File: src/rtl/spi_ram_arbiter.sv
// spi_ram_arbiter: two-requester round-robin arbiter that expands whole
// write/read transactions into the SPI RAM 10-bit opcode stream
// (00 wr_addr, 01 write, 10 rd_addr, 11 read) and returns read data.
// Optional feature macro: RAM_ADDR_CACHE_EN. When defined, the last write and
// read addresses sent to the RAM are remembered, and a repeated address skips
// its address command.
module spi_ram_arbiter #(
  parameter int ADDR_SIZE = 8,
  parameter int TIMEOUT   = 4
) (
  input  logic                   clk,
  input  logic                   rst,
  input  logic [1:0]             req,
  input  logic [1:0]             we,
  input  logic [2*ADDR_SIZE-1:0] addr,
  input  logic [15:0]            wdata,
  output logic [1:0]             ack,
  output logic [7:0]             rdata,
  output logic                   rd_valid,
  output logic                   rd_err,
  output logic [9:0]             ram_din,
  output logic                   ram_rx_valid,
  input  logic [7:0]             ram_dout,
  input  logic                   ram_tx_valid
);

  localparam int CNT_W = $clog2(TIMEOUT + 1);

  typedef enum logic [2:0] {IDLE, WR_ADDR, WR_DATA, RD_ADDR, RD_CMD, RD_WAIT} state_t;

  state_t               state_q, state_d;
  logic                 rr_q, rr_d;
  logic [CNT_W-1:0]     cnt_q, cnt_d;
  logic                 owner_q, owner_d;
  logic [ADDR_SIZE-1:0] addr_q, addr_d;
  logic [7:0]           wdata_q, wdata_d;

  logic [1:0]           ack_q, ack_d;
  logic [7:0]           rdata_q, rdata_d;
  logic                 rd_valid_q, rd_valid_d;
  logic                 rd_err_q, rd_err_d;
  logic [9:0]           ram_din_q, ram_din_d;
  logic                 rx_valid_q, rx_valid_d;

  // Grant selection. A requester whose ack is on the wire this cycle is
  // ignored: it only counts as a new request if still high the cycle after.
  logic [1:0]           req_eff;
  logic                 winner;
  logic                 we_sel;
  logic [ADDR_SIZE-1:0] addr_sel;
  logic [7:0]           wdata_sel;
  logic                 wr_hit, rd_hit;

  assign req_eff   = req & ~ack_q;
  assign winner    = (req_eff == 2'b11) ? rr_q : req_eff[1];
  assign we_sel    = we[winner];
  assign addr_sel  = winner ? addr[2*ADDR_SIZE-1:ADDR_SIZE] : addr[ADDR_SIZE-1:0];
  assign wdata_sel = winner ? wdata[15:8] : wdata[7:0];

`ifdef RAM_ADDR_CACHE_EN
  logic [ADDR_SIZE-1:0] wc_addr_q, wc_addr_d, rc_addr_q, rc_addr_d;
  logic                 wc_vld_q, wc_vld_d, rc_vld_q, rc_vld_d;

  assign wr_hit = wc_vld_q && (wc_addr_q == addr_sel);
  assign rd_hit = rc_vld_q && (rc_addr_q == addr_sel);

  // Address cache: remembers what the RAM address registers currently hold
  always_comb begin
    wc_addr_d = wc_addr_q;
    wc_vld_d  = wc_vld_q;
    rc_addr_d = rc_addr_q;
    rc_vld_d  = rc_vld_q;
    if (state_d == WR_ADDR) begin
      wc_addr_d = addr_d;
      wc_vld_d  = 1'b1;
    end
    if (state_d == RD_ADDR) begin
      rc_addr_d = addr_d;
      rc_vld_d  = 1'b1;
    end
  end

  // Cache valid bits are cleared on reset; cached addresses need no reset
  always_ff @(posedge clk) begin
    if (rst) begin
      wc_vld_q <= 1'b0;
      rc_vld_q <= 1'b0;
    end else begin
      wc_vld_q <= wc_vld_d;
      rc_vld_q <= rc_vld_d;
    end
    wc_addr_q <= wc_addr_d;
    rc_addr_q <= rc_addr_d;
  end
`else
  assign wr_hit = 1'b0;
  assign rd_hit = 1'b0;
`endif

  // State register plus registered outputs (all reset to zero)
  always_ff @(posedge clk) begin
    if (rst) begin
      state_q    <= IDLE;
      rr_q       <= 1'b0;
      cnt_q      <= '0;
      ack_q      <= 2'b00;
      rdata_q    <= 8'h00;
      rd_valid_q <= 1'b0;
      rd_err_q   <= 1'b0;
      ram_din_q  <= 10'h000;
      rx_valid_q <= 1'b0;
    end else begin
      state_q    <= state_d;
      rr_q       <= rr_d;
      cnt_q      <= cnt_d;
      ack_q      <= ack_d;
      rdata_q    <= rdata_d;
      rd_valid_q <= rd_valid_d;
      rd_err_q   <= rd_err_d;
      ram_din_q  <= ram_din_d;
      rx_valid_q <= rx_valid_d;
    end
  end

  // Latched transaction fields; only meaningful once a grant has loaded them
  always_ff @(posedge clk) begin
    owner_q <= owner_d;
    addr_q  <= addr_d;
    wdata_q <= wdata_d;
  end

  // Next-state logic: grant in IDLE, walk the opcode sequence, time out reads
  always_comb begin
    state_d = state_q;
    rr_d    = rr_q;
    cnt_d   = cnt_q;
    owner_d = owner_q;
    addr_d  = addr_q;
    wdata_d = wdata_q;
    case (state_q)
      IDLE: begin
        if (|req_eff) begin
          owner_d = winner;
          addr_d  = addr_sel;
          wdata_d = wdata_sel;
          rr_d    = ~winner;
          cnt_d   = '0;
          if (we_sel) state_d = wr_hit ? WR_DATA : WR_ADDR;
          else        state_d = rd_hit ? RD_CMD  : RD_ADDR;
        end
      end
      WR_ADDR: state_d = WR_DATA;
      WR_DATA: state_d = IDLE;
      RD_ADDR: state_d = RD_CMD;
      RD_CMD: begin
        state_d = RD_WAIT;
        cnt_d   = '0;
      end
      RD_WAIT: begin
        if (ram_tx_valid || (cnt_q == CNT_W'(TIMEOUT - 1))) begin
          state_d = IDLE;
          cnt_d   = '0;
        end else begin
          cnt_d = cnt_q + 1'b1;
        end
      end
      default: state_d = IDLE;
    endcase
  end

  // Output logic: outputs are loaded for the state being entered so that the
  // registered command appears in the same cycle the FSM occupies that state
  always_comb begin
    ack_d      = 2'b00;
    rd_valid_d = 1'b0;
    rd_err_d   = 1'b0;
    rdata_d    = rdata_q;
    ram_din_d  = ram_din_q;
    rx_valid_d = 1'b0;
    case (state_d)
      WR_ADDR: begin
        ram_din_d  = {2'b00, 8'(addr_d)};
        rx_valid_d = 1'b1;
      end
      WR_DATA: begin
        ram_din_d       = {2'b01, wdata_d};
        rx_valid_d      = 1'b1;
        ack_d[owner_d]  = 1'b1;
      end
      RD_ADDR: begin
        ram_din_d  = {2'b10, 8'(addr_d)};
        rx_valid_d = 1'b1;
      end
      RD_CMD: begin
        ram_din_d  = {2'b11, 8'h00};
        rx_valid_d = 1'b1;
      end
      IDLE: begin
        if (state_q == RD_WAIT) begin
          ack_d[owner_q] = 1'b1;
          if (ram_tx_valid) begin
            rdata_d    = ram_dout;
            rd_valid_d = 1'b1;
          end else begin
            rdata_d  = 8'h00;
            rd_err_d = 1'b1;
          end
        end
      end
      default: ;
    endcase
  end

  assign ack          = ack_q;
  assign rdata        = rdata_q;
  assign rd_valid     = rd_valid_q;
  assign rd_err       = rd_err_q;
  assign ram_din      = ram_din_q;
  assign ram_rx_valid = rx_valid_q;

endmodule

File: config.mk
export PLATFORM = asap7
export DESIGN_NAME = spi_ram_arbiter
export DESIGN_NICKNAME = d
export VERILOG_FILES = /design/src/rtl/spi_ram_arbiter.sv
export SDC_FILE = /design/constraint.sdc
export NUM_CORES = 1
export LEC_CHECK = 0
export BUFFER_PORTS_ARGS = -buffer_cell BUFx3_ASAP7_75t_R
export CORE_MARGIN = 0.5
export CORE_UTILIZATION = 51
export CORNER = TC
export DETAILED_ROUTE_END_ITERATION = 8
export PLACE_DENSITY = 0.81
export SYNTH_ARGS = -nofsm -noshare
export SYNTH_HDL_FRONTEND = slang
export SYNTH_SLANG_ARGS = --single-unit
File: constraint.sdc
# times in ps, capacitances in fF
create_clock -name clk -period 255 [get_ports clk]
set_clock_uncertainty 20 [all_clocks]
set_input_delay 25.5 -clock clk [delete_from_list [all_inputs] [get_ports clk]]
set_output_delay 25.5 -clock clk [all_outputs]
set_load 2 [all_outputs]
==> qor.yml, run 1 <==
status: "complete, no violations"
via_count: 2483
hold_path_class: "in2reg"
synth_area_leaders: "DFFHQNx1, AO21x1, AO221x1"
syn_avg_cell_area_um2: 0.134
ant_nets: 0
std_cell_rows: 26
globalplace.congestion: 0.526
post_drt_wl_per_cell_um: 1.58
fp.dieW_um: 8.26
routed_wirelength_um: 622
worstSetupStartpointType: "flip-flop"
hold_depth: 4
io_buffers: 69
reg2reg_to: "wdata_q[5]"
tns_ps: 0
fin_cells: 394
start_util_pct: 53.3
grt_pass1_vias: 2434
final_max_slew_viol_count: 0
coreArea_um2: 50.4
synth_nets: 247
yosysTopAreaCell: "DFFHQNx1"
avgViaCountPerCell: 6.30
yosysWarnings: 1
nNetsFinal: 388
fill_cells: 234
first_iter_violations: 51
netlist_area_um2: 26.9
period_needed_ps: 245
period_share_pct: 95.9
ir_worst_vdd_v: 0.00528
die-area_um2: 68.2
leakagePower_uw: 0.0356
grt_overflow: 0
dp_slack_ps: 14.2
p_per_area_nw_per_um2: 16300
setup_viol: 0
drive_gt1_share_pct: 53.2
rsz0062_at_grt: "false"
min_from: "wdata[8]"
htree_num_levels: 2
final_cell_area_um2: 40.2
grt_max_degree: 19
finalWorstSetupSlack_ps: 10.3
holdPathEnd: "wdata_q[0]"
area_growth_pct: 49.7
worstPathArrival_ps: 272
rr_worst_depth: 6
hold_viol_final: 0
grt_pass1_wl_um: 1010
antennaDiodeCount: 0
hold_slack_ps: 0.490
cts_buffers: 5
cts.sinks: 39
fmax_ghz: 4.09
yosysSeqAreaShare_pct: 42.3
required_ps: 283
grtUsageTotal_pct: 11.7
maxCapViolations: 0
ys_ff_latch: 39
crit_path_end_kind: "flip-flop"
relSlewSlack_pct: 83.3
tightest_slew_ps: 53.3
dpl.hpwl_um: 398
clk_latency_ps: 55
root_buffer: "BUFx2"
cts_tree: "built"
synth.distinct_cells: 27
dpl-instance-area_um2: 34.3
die_h_um: 8.26
drt_pre_antenna_iters: 4
synth_top_area_share_pct: 42.3
clock_path_buffers: 2
criticalPathCategory: "reg2reg"
ios: 70
dp.cells: 322
drc_errors: 0
syn-instance-count: 200
reg2reg_from: "ack[1]"
rrSetupSlack_ps: 10
clk_pin_slew_worst_paths_ps: 40
cp_max_fo: 11
-- per-layer routing --
metal	vias to the layer above	track usage (%)	routed length (um)
M4	59	3.39	58
M1	987	-	-
M6	0	0	0
M2	1266	25.5	226
M5	0	4.90	38
M3	171	23.2	298
M7	-	0	0
-- repair_timing --
action	4_1_cts	5_1_grt
hold buffers	58	2
gates resized for setup	0	5
endpoints found under the hold margin	39	2
endpoints found under the setup margin	0	7
setup buffers	0	2
-- per-stage QoR --
step | power, uW | utilization, %
3_3_place_gp | 493 | 68.0
3_5_place_dp | 493 | 68.0
4_1_cts | 643 | 78.3
6_report | 656 | 79.8
2_1_floorplan | 441 | -
5_1_grt | 673 | 79.8
-- sequential cells by signal, indices dropped and copies added, names as in the netlist --
signal	cells
ram_din	10
rdata	8
wdata_q	8
cnt_q	3
state_q	3
ack	2
owner_q	1
ram_rx_valid	1
rd_err	1
rd_valid	1
rr_q	1
-- final cells by class --
| type | count | area (um^2) | area share, % |
|---|---|---|---|
| tap | 52 | 1.52 | 3.77 |
| clock buffer | 6 | 0.802 | 1.99 |
| timing repair buffer | 145 | 11.9 | 29.6 |
| multi-input combinational | 119 | 13.1 | 32.6 |
| clock inverter | 2 | 0.146 | 0.362 |
| inverter | 31 | 1.36 | 3.37 |
| sequential | 39 | 11.4 | 28.3 |
-- cell usage after synthesis (all sizes together) --
master and count:
DFFHQN 39, INV 31, AO21 20, NAND2 13
AND2 12, BUF 12, AND3 10, AO221 10
AO22 10, OA21 10, AO32 9, AOI21 8
NOR2 4, AND5 3, OR3 2, OR4 2
OR5 2, NAND3 1, OA31 1, OR2 1
-- cell usage in the layout, fill, tap and decap left out, drive strengths merged --
cell    synthesis  routed
AND5            3       3
OR3             2       2
AO32            9       9
AOI21           8       8
OA31            1       1
OR5             2       2
OA21           10      10
NAND3           1       1
NAND2          13      14
INV            31      33
OR4             2       2
AO21           20      20
NOR2            4       4
DFFHQN         39      39
AO221          10      10
OR2             1       1
BUF            12     151
AND3           10      10
AND2           12      12
AO22           10      10
-- power breakdown --
part           switching, uW  internal [uW]  leakage [uW]  total (uW)
sequential              15.8            246       0.00874         262
combinational            118            150        0.0257         268
clock                   64.7           62.0       0.00121         127
total                    198            458        0.0356         656
-- worst max-delay path, cell delays in order (launching register included) --
cell and delay (ps):
DFFHQNx1 59, BUFx3 32, AND2x4 28, NAND2x1 31, AND2x2 30, OA21x2 21
BUFx2 17
-- kinds of logic (layout without fill, tap and decap cells) --
family	count (synthesis)	count (layout)	share of synthesized area, %
compound gates	68	68	28.8
buf+inv	43	184	9.93
simple gates	50	51	18.9
flops	39	39	42.3
-- worst max path at each step --
stage,start,endpoint,slack [ps],depth (start not counted)
final,ack[1],wdata_q[5],10,6
after global routing,ack[1],wdata_q[5],3,6
after CTS,state_q[2],wdata_q[6],4,6
after detailed placement,ack[0],ram_din[9],14,5
after global placement,ack[0],state_q[1],13,5
after floorplan,ack[0],cnt_q[1],21,5
No activity file was read; power rests on OpenSTA's default activity.
==> inputs of run 2 (changes only) <==
--- a/config.mk
+++ b/config.mk
@@ -6,11 +6,13 @@
 export NUM_CORES = 1
 export LEC_CHECK = 0
 export BUFFER_PORTS_ARGS = -buffer_cell BUFx3_ASAP7_75t_R
+export CELL_PAD_IN_SITES_DETAIL_PLACEMENT = 0
+export CELL_PAD_IN_SITES_GLOBAL_PLACEMENT = 1
 export CORE_MARGIN = 0.5
-export CORE_UTILIZATION = 51
+export CORE_UTILIZATION = 39
 export CORNER = TC
 export DETAILED_ROUTE_END_ITERATION = 8
-export PLACE_DENSITY = 0.81
+export PLACE_DENSITY_LB_ADDON = 0.1
 export SYNTH_ARGS = -nofsm -noshare
 export SYNTH_HDL_FRONTEND = slang
 export SYNTH_SLANG_ARGS = --single-unit
==> qor.yml, run 2 (same netlist as run 1, synthesis figures left out) <==
status: "complete, no violations"
root_buffer: "BUFx2"
grt_pass1_wl_um: 959  # -4.8%
hold_path_class: "in2reg"
highest_layer: "M5"
start_util_pct: 40.4  # -13 points
rrSetupSlack_ps: 4  # -6 ps
p_per_area_nw_per_um2: 16100  # -1.5%
via_count: 2346  # -5.5%
io_buffers: 69  # unchanged
relSlewSlack_pct: 81.9  # -1.5 points
clk_pin_slew_worst_paths_ps: 37  # -3 ps
nNetsFinal: 382  # -1.5%
dpl.hpwl_um: 421  # +5.8%
first_iter_violations: 48  # -5.9%
cp_max_fo: 12  # +1
grt_max_degree: 18  # -1
rr_worst_depth: 5  # -1
avgViaCountPerCell: 5.92  # -6.0%
worstSetupStartpointType: "flip-flop"
holdPathEnd: "rdata[0]"
drt_pre_antenna_iters: 4  # unchanged
cts_buffers: 5  # unchanged
reg2reg_to: "cnt_q[1]"
globalplace.congestion: 0.535  # +1.8%
std_cell_rows: 30  # +15%
tns_ps: 0  # unchanged
htree_num_levels: 2  # unchanged
min_from: "ram_dout[0]"
layout_common_cells: "BUFx3, BUFx2, DFFHQNx1"
grt_overflow: 0  # unchanged
post_drt_wl_per_cell_um: 1.53  # -3.2%
fin_cells: 396  # +0.51%
grtUsageTotal_pct: 8.60  # -3.1 points
die-area_um2: 86.5  # +27%
fp.dieW_um: 9.30  # +13%
drt-m2-wl_um: 247  # +9.3%
final_cell_area_um2: 39.8  # -0.98%
die_h_um: 9.30  # +13%
maxCapViolations: 0  # unchanged
routed_wirelength_um: 605  # -2.7%
criticalPathCategory: "reg2reg"
reg2reg_from: "state_q[2]"
largest_reg_flops: 10  # unchanged
hold_depth: 4  # unchanged
period_needed_ps: 251  # +6.15 ps
ir_worst_vdd_v: 0.00367  # -31%
hold_viol_final: 0  # unchanged
fmax_ghz: 3.99  # -2.5%
wl_m4_um: 50  # -14%
cts.sinks: 39  # unchanged
worstPathArrival_ps: 272  # about the same
area_growth_pct: 48.2
cts_tree: "built"
grt_pass1_vias: 2264  # -7.0%
crit_path_end_kind: "flip-flop"
leakagePower_uw: 0.0351  # -1.6%
final_common_cell: "BUFx3"
rsz0062_at_grt: "true"
dp.cells: 328  # +1.9%
drive_gt1_share_pct: 52.7  # -0.54 points
ant_nets: 0  # unchanged
hold_slack_ps: 1.51  # +1.02 ps
coreArea_um2: 66.5  # +32%
m3_length_um: 281  # -5.7%
tightest_slew_ps: 58.0  # +4.70 ps
antennaDiodeCount: 0  # unchanged
final_max_slew_viol_count: 0  # unchanged
setup_viol: 0  # unchanged
drc_errors: 0  # unchanged
period_share_pct: 98.4  # +2.4 points
clock_path_buffers: 2  # unchanged
dpl-instance-area_um2: 34.4  # +0.17%
ios: 70  # unchanged
required_ps: 276  # -7 ps
fill_cells: 371  # +59%
clk_latency_ps: 55  # about the same
[run 2: worst max path at each step]
stage / from / to / slack (ps) / cells after the start
floorplan: ack[0] / cnt_q[1] / 21 / 5
finish: state_q[2] / cnt_q[1] / 4 / 5
global placement: state_q[2] / ram_din[3] / 10 / 4
global route: state_q[2] / cnt_q[1] / -2 / 5
detailed placement: state_q[2] / ram_din[6] / 9 / 4
CTS: state_q[2] / ram_din[6] / 6 / 4
[run 2: layer usage]
| metal | global-route usage, % | vias up |
|---|---|---|
| M3 | 16.3 | 128 |
| M7 | 0 | - |
| M5 | 3.08 | 0 |
| M6 | 0 | 0 |
| M1 | - | 975 |
| M4 | 3.10 | 36 |
| M2 | 19.6 | 1207 |
[run 2: where the power goes]
| part | leakage (uW) | switching (uW) | internal [uW] |
|---|---|---|---|
| sequential | 0.00874 | 16.0 | 246 |
| combinational | 0.0250 | 111 | 137 |
| clock | 0.00126 | 61.9 | 69.1 |
| total | 0.0351 | 189 | 452 |
[run 2: cell type report]
cell class	count	area, um^2	share of cell area [%]
clock buffers	8	0.977	2.45
repair buffers	140	11.5	29.0
multi-input cells	118	12.8	32.2
well taps	60	1.75	4.39
flip-flops and latches	39	11.4	28.6
inverters	31	1.37	3.44
[run 2: critical path, stage by stage, from the launching register on]
cell      delay [ps]
DFFHQNx1          76
AND3x4            38
BUFx3             27
AO22x1            33
AO21x1            29
AOI21x1           15
[run 2: what timing repair did]
item                       CTS  global route
hold buffers                51             8
resized for setup            0             2
hold endpoints to repair    37             6
setup buffers                0             1
setup endpoints to repair    0            11
[run 2: metrics by stage]
stage	total power [uW]	util [%]	setup slack, ps
after floorplan	441	-	20.8
after detailed placement	495	51.7	8.97
final	640	59.9	4.19
after global routing	659	59.9	-1.65
after CTS	637	58.8	5.99
after global placement	495	51.7	9.86
==> inputs of run 3 (changes only) <==
--- a/config.mk
+++ b/config.mk
@@ -9,8 +9,9 @@
 export CELL_PAD_IN_SITES_DETAIL_PLACEMENT = 0
 export CELL_PAD_IN_SITES_GLOBAL_PLACEMENT = 1
 export CORE_MARGIN = 0.5
-export CORE_UTILIZATION = 39
+export CORE_UTILIZATION = 40
 export CORNER = TC
+export CTS_BUF_LIST = BUFx2_ASAP7_75t_R
 export DETAILED_ROUTE_END_ITERATION = 8
 export PLACE_DENSITY_LB_ADDON = 0.1
 export SYNTH_ARGS = -nofsm -noshare
==> qor.yml, run 3 (same netlist as run 1, synthesis figures left out) <==
hold_path_class: "in2reg"
std_cell_rows: 30  # unchanged
hold_slack_ps: 2.31  # +0.797 ps
p_per_area_nw_per_um2: 15000  # -6.7%
cts_tree: "built"
first_iter_violations: 57  # +19%
total_power_uw: 592  # -7.6%
largest_reg_flops: 10  # unchanged
dpl.hpwl_um: 426  # +1.2%
required_ps: 276  # about the same
final_common_cell: "BUFx3"
period_share_pct: 96.9  # -1.4 points
via_count: 2283  # -2.7%
globalplace.congestion: 0.514  # -4.0%
root_buffer: "BUFx2"
routed_wirelength_um: 602  # -0.50%
ir_worst_vdd_v: 0.00359  # -2.0%
nNetsFinal: 382  # unchanged
rsz0062_at_grt: "false"
crit_path_end_kind: "flip-flop"
drc_errors: 0  # unchanged
start_util_pct: 40.7  # +0.27 points
criticalPathCategory: "reg2reg"
htree_num_levels: 2  # unchanged
tns_ps: 0  # unchanged
grt_overflow: 0  # unchanged
grt_max_degree: 18  # unchanged
setup_viol: 0  # unchanged
leakagePower_uw: 0.0343  # -2.1%
clk_pin_slew_worst_paths_ps: 38  # +2 ps
ant_nets: 0  # unchanged
maxCapViolations: 0  # unchanged
area_growth_pct: 46.8
clk_latency_ps: 54  # about the same
tightest_slew_ps: 52.9  # -5.13 ps
grtUsageTotal_pct: 8.87  # +0.27 points
fill_cells: 369  # -0.54%
io_buffers: 69  # unchanged
avgViaCountPerCell: 5.77  # -2.7%
cp_max_fo: 17  # +5
status: "complete, no violations"
worstPathArrival_ps: 268  # -4 ps
cts_buffers: 5  # unchanged
clock_path_buffers: 2  # unchanged
die_h_um: 9.20  # -1.1%
fmax_ghz: 4.05  # +1.5%
ios: 70  # unchanged
antennaDiodeCount: 0  # unchanged
relSlewSlack_pct: 83.5  # +1.6 points
post_drt_wl_per_cell_um: 1.52  # -0.50%
grt_pass1_wl_um: 983  # +2.5%
layout_common_cells: "BUFx3, BUFx2, DFFHQNx1"
worstSetupStartpointType: "flip-flop"
grt_pass1_vias: 2315  # +2.3%
cts.sinks: 39  # unchanged
coreArea_um2: 66.0  # -0.66%
hold_viol_final: 0  # unchanged
finalWorstSetupSlack_ps: 7.85  # +3.66 ps
rrSetupSlack_ps: 8  # +4 ps
drt_pre_antenna_iters: 4  # unchanged
fp.dieW_um: 9.20  # -1.1%
dp_slack_ps: 9.05  # +0.0845 ps
die-area_um2: 84.6  # -2.2%
period_needed_ps: 247  # -3.66 ps
final_max_slew_viol_count: 0  # unchanged
drive_gt1_share_pct: 53.0  # +0.30 points
## run 3: cell types whose count changed in the layout (fill, tap and decap cells not counted)
cell / previous run / this run
AO22x1: 10 / 9
BUFx10: 3 / 0
INVx3: 0 / 1
NOR2x1: 4 / 3
BUFx3: 78 / 79
INVx2: 1 / 2
INVx1: 30 / 31
NOR2x2: 0 / 1
BUFx4f: 1 / 0
AO22x2: 0 / 1
## run 3: layout make-up
class / count / area [um^2] / share of cell area (%)
repair buffers: 140 / 11.5 / 29.2
flip-flops and latches: 39 / 11.4 / 28.8
inverters: 31 / 1.36 / 3.44
clock inverters: 3 / 0.190 / 0.481
well taps: 60 / 1.75 / 4.44
clock buffers: 5 / 0.365 / 0.924
multi-input cells: 118 / 12.9 / 32.7
## run 3: repair_timing
action                                  4_1_cts  5_1_grt
gates resized for setup                       0        2
setup buffers                                 0        2
hold buffers                                 55        4
endpoints found under the setup margin        0        8
endpoints found under the hold margin        37        3
## run 3: final timing paths
kind,startpoint,end,cells past startpoint
setup / recovery,state_q[2],ram_din[7],5
hold / removal,wdata[11],wdata_q[3],4
setup reg to reg,state_q[2],ram_din[7],5
hold reg to reg,cnt_q[1],cnt_q[1],1
## run 3: critical path, stage by stage (launching register included)
cell      delay (ps)
DFFHQNx1          73
AND3x4            44
NAND2x2           16
BUFx6f            25
AO221x1           26
AO32x1            25
## run 3: through the flow
step / util (%) / area [um^2] / instances
floorplan: - / 26.9 / 200
global placement: 52.0 / 34.3 / 327
detailed placement: 52.0 / 34.3 / 327
CTS: 58.9 / 38.9 / 390
global route: 59.7 / 39.4 / 396
finish: 59.7 / 39.4 / 396
## run 3: metal layers
layer / up-vias / global-route usage [%] / routed length [um]
M1: 975 / - / -
M2: 1166 / 20.4 / 260
M3: 108 / 17.3 / 277
M4: 34 / 3.20 / 44
M5: 0 / 2.43 / 20
M6: 0 / 0 / 0
M7: - / 0 / 0
## run 3: where the power goes
part	leakage, uW	internal [uW]	total, uW	switching, uW
logic	0.0250	135	244	110
clock network	0.000520	23.7	84.8	61.0
registers	0.00874	246	263	16.9
total	0.0343	404	592	187
